$ cat src/rtl/led_ctrl_pkg.sv
// rtl/led_ctrl_pkg.sv - shared encodings for the LED counter controller
package led_ctrl_pkg;

  typedef enum logic [1:0] {
    MODE_BIN   = 2'd0,
    MODE_GRAY  = 2'd1,
    MODE_INV   = 2'd2,
    MODE_BLINK = 2'd3
  } mode_e;

  typedef enum logic [1:0] {
    IDLE   = 2'd0,
    HOLD   = 2'd1,
    REPEAT = 2'd2
  } state_e;

  localparam int KEY_UP   = 0;
  localparam int KEY_DN   = 1;
  localparam int KEY_MODE = 2;

endpackage

$ cat src/rtl/led_pattern_enc.sv
// rtl/led_pattern_enc.sv - combinational count/mode/blink to LED pattern encoder
module led_pattern_enc
  import led_ctrl_pkg::*;
#(
  parameter int WIDTH = 4
) (
  input  logic [WIDTH-1:0] i_count,
  input  mode_e            i_mode,
  input  logic             i_blink_phase,
  output logic [WIDTH-1:0] o_pattern
);

  always_comb begin
    o_pattern = i_count;
    case (i_mode)
      MODE_BIN:   o_pattern = i_count;
      MODE_GRAY:  o_pattern = i_count ^ (i_count >> 1);
      MODE_INV:   o_pattern = ~i_count;
      MODE_BLINK: o_pattern = i_blink_phase ? i_count : '0;
      default:    o_pattern = i_count;
    endcase
  end

endmodule

$ cat src/rtl/led_counter_ctrl.sv
// rtl/led_counter_ctrl.sv - up/down/mode key counter with auto-repeat and LED display patterns
module led_counter_ctrl
  import led_ctrl_pkg::*;
#(
  parameter int WIDTH      = 4,
  parameter int SATURATE   = 0,
  parameter int HOLD_CYC   = 25_000_000,
  parameter int REPEAT_CYC = 5_000_000,
  parameter int BLINK_CYC  = 12_500_000
) (
  input  logic             i_clk,
  input  logic             i_rst,
  input  logic [2:0]       i_key_flag,
  input  logic [2:0]       i_key_state,
  output logic [WIDTH-1:0] o_led,
  output logic [WIDTH-1:0] o_count,
  output logic [1:0]       o_mode,
  output logic             o_repeat_active
);

  localparam int TMR_W = $clog2((HOLD_CYC > REPEAT_CYC) ? HOLD_CYC : REPEAT_CYC);
  localparam int BLK_W = $clog2(BLINK_CYC);
  localparam logic [TMR_W-1:0] HOLD_LAST   = TMR_W'(HOLD_CYC - 1);
  localparam logic [TMR_W-1:0] REPEAT_LAST = TMR_W'(REPEAT_CYC - 1);
  localparam logic [BLK_W-1:0] BLINK_LAST  = BLK_W'(BLINK_CYC - 1);
  localparam logic [WIDTH-1:0] ONE         = WIDTH'(1);

  state_e           r_state;
  mode_e            r_mode;
  logic [WIDTH-1:0] r_count;
  logic [WIDTH-1:0] r_led;
  logic [TMR_W-1:0] r_tmr;
  logic             r_dir_up;
  logic             r_repeat_active;
  logic [BLK_W-1:0] r_blink_cnt;
  logic             r_blink_phase;

  logic             w_press_up;
  logic             w_press_dn;
  logic             w_press_dir;
  logic             w_press_any;
  logic             w_mode_press;
  logic             w_dir_release;
  logic             w_tmr_done;
  logic [WIDTH-1:0] w_pattern;

  // Up wins a simultaneous up/down press; the down event is dropped entirely.
  assign w_press_up    = i_key_flag[KEY_UP] && !i_key_state[KEY_UP];
  assign w_press_dn    = i_key_flag[KEY_DN] && !i_key_state[KEY_DN];
  assign w_press_any   = w_press_up || w_press_dn;
  assign w_press_dir   = w_press_up;
  assign w_mode_press  = i_key_flag[KEY_MODE] && !i_key_state[KEY_MODE];
  assign w_dir_release = r_dir_up ? (i_key_flag[KEY_UP] && i_key_state[KEY_UP])
                                  : (i_key_flag[KEY_DN] && i_key_state[KEY_DN]);
  assign w_tmr_done    = (r_state == HOLD) ? (r_tmr == HOLD_LAST) : (r_tmr == REPEAT_LAST);

  function automatic logic [WIDTH-1:0] f_step(input logic [WIDTH-1:0] cnt, input logic up);
    if (up) begin
      if ((SATURATE != 0) && (cnt == '1)) return cnt;
      return cnt + ONE;
    end
    if ((SATURATE != 0) && (cnt == '0)) return cnt;
    return cnt - ONE;
  endfunction

  led_pattern_enc #(.WIDTH(WIDTH)) u_pattern_enc (
    .i_count       (r_count),
    .i_mode        (r_mode),
    .i_blink_phase (r_blink_phase),
    .o_pattern     (w_pattern)
  );

  always_ff @(posedge i_clk) begin
    if (i_rst) begin
      r_blink_cnt   <= '0;
      r_blink_phase <= 1'b0;
    end else if (r_blink_cnt == BLINK_LAST) begin
      r_blink_cnt   <= '0;
      r_blink_phase <= ~r_blink_phase;
    end else begin
      r_blink_cnt   <= r_blink_cnt + BLK_W'(1);
    end
  end

  always_ff @(posedge i_clk) begin
    if (i_rst) begin
      r_state         <= IDLE;
      r_mode          <= MODE_BIN;
      r_count         <= '0;
      r_led           <= '0;
      r_tmr           <= '0;
      r_dir_up        <= 1'b0;
      r_repeat_active <= 1'b0;
    end else begin
      r_led <= w_pattern;
      if (w_mode_press) r_mode <= mode_e'(r_mode + 2'd1);
      case (r_state)
        IDLE: begin
          r_repeat_active <= 1'b0;
          if (w_press_any) begin
            r_count  <= f_step(r_count, w_press_dir);
            r_dir_up <= w_press_dir;
            r_tmr    <= '0;
            r_state  <= HOLD;
          end
        end
        HOLD, REPEAT: begin
          // A fresh press of the held direction carries no new information; the timer runs on.
          if (w_press_any && (w_press_dir != r_dir_up)) begin
            r_count         <= f_step(r_count, w_press_dir);
            r_dir_up        <= w_press_dir;
            r_tmr           <= '0;
            r_state         <= HOLD;
            r_repeat_active <= 1'b0;
          end else if (w_dir_release) begin
            r_tmr           <= '0;
            r_state         <= IDLE;
            r_repeat_active <= 1'b0;
          end else if (w_tmr_done) begin
            r_count         <= f_step(r_count, r_dir_up);
            r_tmr           <= '0;
            r_state         <= REPEAT;
            r_repeat_active <= (r_state == REPEAT);
          end else begin
            r_tmr           <= r_tmr + TMR_W'(1);
            r_repeat_active <= (r_state == REPEAT);
          end
        end
        default: begin
          r_state         <= IDLE;
          r_tmr           <= '0;
          r_repeat_active <= 1'b0;
        end
      endcase
    end
  end

  assign o_led           = r_led;
  assign o_count         = r_count;
  assign o_mode          = r_mode;
  assign o_repeat_active = r_repeat_active;

endmodule

$ cat config.mk
export PLATFORM = asap7
export DESIGN_NAME = led_counter_ctrl
export DESIGN_NICKNAME = d
export VERILOG_FILES = /design/src/rtl/led_ctrl_pkg.sv /design/src/rtl/led_pattern_enc.sv /design/src/rtl/led_counter_ctrl.sv
export SDC_FILE = /design/constraint.sdc
export NUM_CORES = 1
export LEC_CHECK = 0
export BUFFER_PORTS_ARGS = -buffer_cell BUFx2_ASAP7_75t_R
export CAP_MARGIN = 20
export CORE_MARGIN = 1.2
export CORE_UTILIZATION = 50
export CORNER = TC
export CTS_CLUSTER_DIAMETER = 25
export DETAILED_ROUTE_END_ITERATION = 10
export PLACE_DENSITY = 0.69
export SLEW_MARGIN = 20
export SYNTH_ARGS = -nofsm -noshare
export SYNTH_HDL_FRONTEND = slang
export SYNTH_SLANG_ARGS = --single-unit
$ cat constraint.sdc
# times in ps, capacitances in fF
create_clock -name i_clk -period 896 [get_ports i_clk]
set_input_delay 89.6 -clock i_clk [delete_from_list [all_inputs] [get_ports i_clk]]
set_output_delay 89.6 -clock i_clk [all_outputs]
set_load 0.5 [all_outputs]
==> impl_metrics.toml, run 1 <==
[die]
start_util = 0.516
floorplan.die.width_um = 12.1
placement_rows = 35
die_span_in_y_um = 12.1
pin_count = 19
core_region_area_um2 = 91.3
die-area_um2 = 147

[timing]
setup_tns_ps = 0
timing.clock.skew_ps = 7.44
slew_viol_final = 0
hold_violations = 0
setup-violations-final = 0
setup_repair_after_global_routing_missed_its_margin = "no"
final.period_utilization = 0.410
timing.max_slew.rel_slack = 0.473
achievable-frequency_mhz = 2720
final_period_minus_worst_setup_slack_ps = 368
transition_time_at_the_pin_with_the_least_slew_margin_ps = 169

[pwr]
p_per_area_nw_per_um2 = 3540
p_total_uw = 182
static-leakage-power_nw = 45.7
worst_ir_drop_vdd_mv = 1.09

[synthesis]
post_synth_num_cell_types = 31
syn_nets = 370
synth_area_um2 = 47.2
synth.avg_cell_area_um2 = 0.130
yosysSeqAreaShare = 0.396
total_of_flip_flops_plus_latches_after_synthesis = 64
netlist.top_cell.by_area = "DFFHQNx1_ASAP7_75t_R"
synth_top_area_share = 0.396
ys_async_sr_fraction = 0
synth_flop_type = "DFFHQNx1_ASAP7_75t_R"
synth_area_leaders = "DFFHQNx1_ASAP7_75t_R, AND3x1_ASAP7_75t_R, NAND2x1_ASAP7_75t_R, OR3x1_ASAP7_75t_R, OAI21x1_ASAP7_75t_R"
synth.cells.most_frequent = "DFFHQNx1_ASAP7_75t_R, AND3x1_ASAP7_75t_R, NAND2x1_ASAP7_75t_R, OR3x1_ASAP7_75t_R, INVx1_ASAP7_75t_R"
yosysMostFrequentCell = "DFFHQNx1_ASAP7_75t_R"
gate_count_after_technology_mapping = 362
yosysWarnings = 1

[critical_path]
rr_worst_depth = 6
crit_path_end_kind = "flip-flop"
critPathKind = "reg -> reg"
critical_path_peak_fanout = 25
worst-endpoint-required_ps = 956
worst_setup_path_start_kind = "flip-flop"
critPathArrivalTime_ps = 428

[global_routing]
grt_start_max_net_pins = 26
track_usage = 0.0594
vias_in_the_first_global_route = 2856
grt_pass1_wl_um = 1200
global_route.overflow_total = 0

[detailed_routing]
detailedRoute.firstIterationViolations = 60
drtAntennaViolNets = 0
drcViolationCount = 0
via_per_instance_ratio = 6.73
routed_wl_um = 690
first_pass_iters = 2
vias = 3022
drt-wirelength-per-cell_um = 1.54

[finish]
design.final.nets = 382
fraction_of_layout_cells_with_a_size_suffix_above_1 = 0.288
fillers = 479
register_cell_area_after_layout_um2 = 18.7
area_growth_syn_to_fin_pct = 8.72
antennaDiodeCount = 0
non_filler_instance_count_after_layout = 449
multi_input_area_um2 = 26.2

[run_status]
status = "finished, final reports clean"

[clock_tree]
post-cts-setup-buffer-count = 0
clock_tree.root_cell = "BUFx2_ASAP7_75t_R"
ctsHtreeMaxLevel = 3
max-clock-path-buffers = 2
cts_tree = "done"
tritoncts.num_buffers = 9
tritoncts_sinks = 64
clk-insertion-delay-late_ps = 65
cts_repair_resize_count = 0
cts.reportedPaths.clkPinSlew_ps = 40
cts.hold.buffers_added = 0

[place]
placedCellCount = 433
globalplace.congestion = 0.556
io_buffer_count = 18
dpl.hpwl_um = 497

[worst_hold_path]
min-delay-path-class = "in -> reg"
hold_depth = 2

[job]
cap_violations = 0
[per-stage QoR]
stage	hold slack (ps)	utilization	cell area, µm²	worst slack [ps]
after floorplan	63.3	-	47.2	545
after global placement	64.8	0.539	49.3	491
after detailed placement	65.5	0.539	49.3	488
after CTS	41.5	0.561	51.3	530
after global routing	39.5	0.561	51.3	517
final	41.9	0.561	51.3	528
[worst paths after layout]
path / from / end / slack, ps
worst max-delay path: r_tmr[12] / r_tmr[19] / 528
worst min-delay path: i_rst / o_count[0] / 42
worst max register to register: r_tmr[12] / r_tmr[19] / 528
worst min register to register: r_tmr[1] / r_tmr[1] / 64
[area by class of cell]
class / count / share of cell area
multi-input combinational: 256 / 0.510
sequential: 64 / 0.364
tap: 70 / 0.0398
clock buffer: 13 / 0.0333
timing repair buffer: 18 / 0.0256
inverter: 25 / 0.0213
clock inverter: 3 / 0.00597
[cell usage in the layout (no fill, tap or decap), types with 11 or more instances in the layout]
cell                   n
OR3x1_ASAP7_75t_R     27
XOR2x2_ASAP7_75t_R    11
OAI21x1_ASAP7_75t_R   17
OR4x1_ASAP7_75t_R     17
NOR2x1_ASAP7_75t_R    12
BUFx2_ASAP7_75t_R     27
INVx1_ASAP7_75t_R     25
AND2x2_ASAP7_75t_R    22
DFFHQNx1_ASAP7_75t_R  64
OR2x2_ASAP7_75t_R     18
AND3x1_ASAP7_75t_R    39
NAND2x1_ASAP7_75t_R   33
[kinds of logic (layout without fill, tap and decap cells)]
| group | count (synthesis) | in the layout | synth area share |
|---|---|---|---|
| AO/OA/AOI/OAI | 50 | 50 | 0.129 |
| XOR/XNOR | 15 | 15 | 0.0510 |
| buffers and inverters | 42 | 59 | 0.0498 |
| flip-flops | 64 | 64 | 0.396 |
| AND/OR/NAND/NOR | 191 | 191 | 0.374 |
[report_power, final]
| group | total [mW] | leakage (nW) | switching [mW] | internal [mW] |
|---|---|---|---|---|
| Combinational | 0.0185 | 28.9 | 0.00931 | 0.00916 |
| Clock | 0.0712 | 2.63 | 0.0340 | 0.0372 |
| Sequential | 0.0919 | 14.1 | 0.00409 | 0.0878 |
| Total | 0.182 | 45.7 | 0.0474 | 0.134 |
[flip-flops by register name, indices dropped and copies added, names as in the netlist]
name             cells
o_mode               2
o_repeat_active      1
o_count              4
r_blink_cnt         24
r_state              2
r_blink_phase        1
r_dir_up             1
r_tmr               25
o_led                4
[critical path, stage by stage, from the launching register on]
cell,delay [ps]
DFFHQNx1_ASAP7_75t_R,75
OR4x1_ASAP7_75t_R,44
OR5x1_ASAP7_75t_R,49
NAND2x1_ASAP7_75t_R,21
NAND3x1_ASAP7_75t_R,11
AO22x1_ASAP7_75t_R,83
OA211x2_ASAP7_75t_R,77
[layer usage]
layer | track usage | wire [µm] | up-vias | share of wire
M7 | 0 | 0 | - | 0
M6 | 0 | 0 | 0 | 0
M5 | 0.0205 | 17 | 0 | 0.025
M4 | 0.0153 | 29 | 15 | 0.042
M3 | 0.113 | 320 | 93 | 0.46
M2 | 0.142 | 321 | 1623 | 0.47
M1 | - | - | 1291 | -
Power figures use the tool's default switching activity.
==> run 2: changes to the inputs <==
- clock period: 896 -> 386 ps (I/O delays scaled with it)
==> impl_metrics.toml, run 2 (synthesized netlist as in run 1, its figures left out) <==
[run_status]
status = "finished, final reports clean"

[place]
globalplace.congestion = 0.565
placed_area_um2 = 49.5
placedCellCount = 436
io_buffer_count = 18
place_worst_setup_slack_ps = 49.4
dpl.hpwl_um = 517

[pwr]
p_total_uw = 431
p_clk_frac = 0.402
internal_power_uw = 321
worst_ir_drop_vdd_mv = 3.61
switching_power_uw = 110
power.share.switching = 0.256
p_per_area_nw_per_um2 = 8310
sequentialPowerShare = 0.495
power.combinational.fraction = 0.103
static-leakage-power_nw = 46.4

[global_routing]
grt_start_max_net_pins = 26
global_route.overflow_total = 0
track_usage = 0.0624
grt_pass1_wl_um = 1240
vias_in_the_first_global_route = 2869

[clock_tree]
ctsHtreeMaxLevel = 3
tritoncts_sinks = 64
max-clock-path-buffers = 2
cts_repair_resize_count = 0
cts.reportedPaths.clkPinSlew_ps = 35
clock_tree.root_cell = "BUFx2_ASAP7_75t_R"
clk-insertion-delay-late_ps = 65
cts.hold.buffers_added = 2
post-cts-setup-buffer-count = 0
tritoncts.num_buffers = 9
cts_tree = "done"

[timing]
setup-violations-final = 0
setup_repair_after_global_routing_missed_its_margin = "no"
achievable-frequency_mhz = 2950
timing.max_slew.rel_slack = 0.548
layout_setup_ws_ps = 47.0
transition_time_at_the_pin_with_the_least_slew_margin_ps = 145
final_period_minus_worst_setup_slack_ps = 339
hold_violations = 0
final.period_utilization = 0.878
timing.clock.skew_ps = 7.11
slew_viol_final = 0
setup_tns_ps = 0

[finish]
largest_reg_flops = 25
finalInstanceArea_um2 = 51.8
fillers = 487
fraction_of_layout_cells_with_a_size_suffix_above_1 = 0.297
area_growth_syn_to_fin_pct = 9.86
antennaDiodeCount = 0
regMostFlops = "r_tmr"
mostFrequentLayoutCells = "DFFHQNx1_ASAP7_75t_R, AND3x1_ASAP7_75t_R, NAND2x1_ASAP7_75t_R"
design.final.nets = 387
largestRegisters = "r_tmr (25), r_blink_cnt (24)"
non_filler_instance_count_after_layout = 454
final_common_cell = "DFFHQNx1_ASAP7_75t_R"

[die]
start_util = 0.516
pin_count = 19
core_region_area_um2 = 91.3
die-area_um2 = 147
floorplan.die.width_um = 12.1
die_span_in_y_um = 12.1
placement_rows = 35

[critical_path]
critPathKind = "reg -> reg"
critPathArrivalTime_ps = 392
worst_setup_path_start_kind = "flip-flop"
crit_path_end_kind = "flip-flop"
worst-endpoint-required_ps = 439
critical_path_peak_fanout = 8

[detailed_routing]
first_pass_iters = 2
via_per_instance_ratio = 6.67
detailedRoute.firstIterationViolations = 46
routed_wl_um = 716
drt-wirelength-per-cell_um = 1.58
drtAntennaViolNets = 0
vias = 3029
drcViolationCount = 0

[job]
cap_violations = 0

[worst_hold_path]
min-delay-path-class = "in -> reg"
[run 2: layer usage]
layer	vias to the layer above	wire length, µm	track usage
M7	-	0	0
M6	0	0	0
M5	0	16	0.0197
M4	15	39	0.0196
M3	95	332	0.121
M2	1618	328	0.144
M1	1301	-	-
[run 2: worst max-delay path: stages (launching register included)]
cell and delay [ps]:
DFFHQNx1_ASAP7_75t_R 74, OR4x1_ASAP7_75t_R 43, OR5x1_ASAP7_75t_R 49, NAND2x1_ASAP7_75t_R 22
AND5x1_ASAP7_75t_R 70, AND5x1_ASAP7_75t_R 51, OR4x1_ASAP7_75t_R 17
[run 2: final timing paths]
| check | cells past startpoint | end | slack [ps] | start |
|---|---|---|---|---|
| worst min register to register | 2 | r_tmr[1] | 63 | r_tmr[1] |
| worst max register to register | 6 | o_count[1] | 47 | r_tmr[12] |
| worst min-delay path | 4 | o_mode[0] | 6 | i_key_flag[2] |
| worst max-delay path | 6 | o_count[1] | 47 | r_tmr[12] |
[run 2: power groups by stage]
stage               Clock (mW)  Combinational, mW  Sequential [mW]
floorplan                    0             0.0423            0.216
global placement             0             0.0440            0.222
detailed placement           0             0.0442            0.222
CTS                      0.176             0.0448            0.213
global route             0.182             0.0469            0.214
finish                   0.173             0.0443            0.213
[run 2: cell type report]
class | count | area (µm²) | share of cell area
clock inverter | 3 | 0.292 | 0.00563
timing repair buffer | 23 | 1.72 | 0.0332
tap | 70 | 2.04 | 0.0394
clock buffer | 13 | 1.85 | 0.0357
sequential | 64 | 18.7 | 0.360
multi-input combinational | 256 | 26.2 | 0.505
inverter | 25 | 1.09 | 0.0211
[run 2: per-stage QoR]
stage               utilization  hold slack, ps
floorplan                     -            50.6
global placement          0.542            64.7
detailed placement        0.542            65.0
CTS                       0.567            3.34
global route              0.567            1.55
finish                    0.567            6.24
==> run 3: changes to the inputs <==
- CORE_UTILIZATION: 50 -> 55
- PLACE_DENSITY: 0.69 -> 0.75
==> impl_metrics.toml, run 3 (synthesized netlist as in run 1, its figures left out) <==
[run_status]
status = "finished, final reports clean"

[finish]
finalInstanceArea_um2 = 51.0
final_common_cell = "DFFHQNx1_ASAP7_75t_R"
final_core_utilization = 0.624
regMostFlops = "r_tmr"
design.final.nets = 387
largestRegisters = "r_tmr (25), r_blink_cnt (24)"
fillers = 444
mostFrequentLayoutCells = "DFFHQNx1_ASAP7_75t_R, AND3x1_ASAP7_75t_R, NAND2x1_ASAP7_75t_R"
antennaDiodeCount = 0
non_filler_instance_count_after_layout = 450
largest_reg_flops = 25
fraction_of_layout_cells_with_a_size_suffix_above_1 = 0.297
area_growth_syn_to_fin_pct = 8.13

[critical_path]
critPathArrivalTime_ps = 392
crit_path_end_kind = "flip-flop"
worst_setup_path_start_kind = "flip-flop"
critPathKind = "reg -> reg"
worst-endpoint-required_ps = 438
critical_path_peak_fanout = 8

[global_routing]
grt_pass1_wl_um = 1190
track_usage = 0.0650
grt_start_max_net_pins = 26
vias_in_the_first_global_route = 2881
global_route.overflow_total = 0

[pwr]
p_per_area_nw_per_um2 = 7470
static-leakage-power_nw = 45.2
worst_ir_drop_vdd_mv = 2.30
p_total_uw = 381

[detailed_routing]
drt-wirelength-per-cell_um = 1.53
first_pass_iters = 4
drtAntennaViolNets = 0
m4_wirelength_um = 36
detailroute.wirelength.m3_um = 331
routed_wl_um = 689
drcViolationCount = 0
detailedRoute.firstIterationViolations = 64
vias = 3051
drt-m2-wl_um = 302
via_per_instance_ratio = 6.78

[clock_tree]
ctsHtreeMaxLevel = 3
clock_tree.root_cell = "BUFx2_ASAP7_75t_R"
cts_tree = "done"
cts.reportedPaths.clkPinSlew_ps = 35
clk-insertion-delay-late_ps = 65
max-clock-path-buffers = 2
tritoncts_sinks = 64
tritoncts.num_buffers = 9
cts_repair_resize_count = 0

[place]
dpl.hpwl_um = 504
placed_area_um2 = 49.4
io_buffer_count = 18
placedCellCount = 432
globalplace.congestion = 0.533
place_worst_setup_slack_ps = 52.5

[timing]
layout_setup_ws_ps = 45.4
timing.max_slew.rel_slack = 0.570
setup_repair_after_global_routing_missed_its_margin = "no"
slew_viol_final = 0
achievable-frequency_mhz = 2940
timing.clock.skew_ps = 7.09
setup-violations-final = 0
setup_tns_ps = 0
hold-worst-slack_ps = 7.29
transition_time_at_the_pin_with_the_least_slew_margin_ps = 138
hold_violations = 0
final_period_minus_worst_setup_slack_ps = 341
final.period_utilization = 0.882

[die]
die-area_um2 = 136
placement_rows = 33
pin_count = 19
start_util = 0.577
core_region_area_um2 = 81.8
die_span_in_y_um = 11.7
floorplan.die.width_um = 11.7

[worst_hold_path]
min-delay-path-class = "in -> reg"

[job]
cap_violations = 0
[run 3: cell count changes in the layout (fill, tap and decap cells not counted)]
cell                before  now
INVx3_ASAP7_75t_R        1    2
INVx5_ASAP7_75t_R        1    2
BUFx24_ASAP7_75t_R       2    0
[run 3: cell type report]
class / instances / area, µm² / share of cell area
repair buffers: 23 / 1.72 / 0.0337
well taps: 66 / 1.92 / 0.0377
multi-input cells: 256 / 26.2 / 0.513
clock buffers: 11 / 0.977 / 0.0192
flip-flops and latches: 64 / 18.7 / 0.366
inverters: 25 / 1.09 / 0.0214
clock inverters: 5 / 0.467 / 0.00915
[run 3: power by group]
group / leakage [nW] / switching (mW) / total (mW) / internal [mW]
logic: 29.5 / 0.0220 / 0.0443 / 0.0223
clock network: 1.62 / 0.0774 / 0.123 / 0.0460
registers: 14.1 / 0.00928 / 0.213 / 0.204
total: 45.2 / 0.109 / 0.381 / 0.272
[run 3: routing by layer]
| metal | track usage | vias up | part of all wire |
|---|---|---|---|
| M1 | - | 1301 | - |
| M4 | 0.0168 | 19 | 0.052 |
| M3 | 0.126 | 110 | 0.48 |
| M5 | 0.0243 | 0 | 0.026 |
| M6 | 0 | 0 | 0 |
| M2 | 0.150 | 1621 | 0.44 |
| M7 | 0 | - | 0 |
[run 3: repair_timing]
item	in CTS	in global routing
hold endpoints to repair	3	0
setup buffers	0	0
hold buffers	2	0
[run 3: critical path, cell delays in order, from the launching register on]
cell and delay (ps):
DFFHQNx1_ASAP7_75t_R 74, OR4x1_ASAP7_75t_R 44, OR5x1_ASAP7_75t_R 49, NAND2x1_ASAP7_75t_R 22
AND5x1_ASAP7_75t_R 70, AND5x1_ASAP7_75t_R 51, OR4x1_ASAP7_75t_R 17
[run 3: worst paths after layout]
| path | endpoint | start | slack, ps | cells after the start |
|---|---|---|---|---|
| worst max-delay path | o_count[1] | r_tmr[12] | 45 | 6 |
| worst min-delay path | o_mode[0] | i_key_flag[2] | 7 | 4 |
| worst max register to register | o_count[1] | r_tmr[12] | 45 | 6 |
| worst min register to register | r_tmr[1] | r_tmr[1] | 63 | 2 |
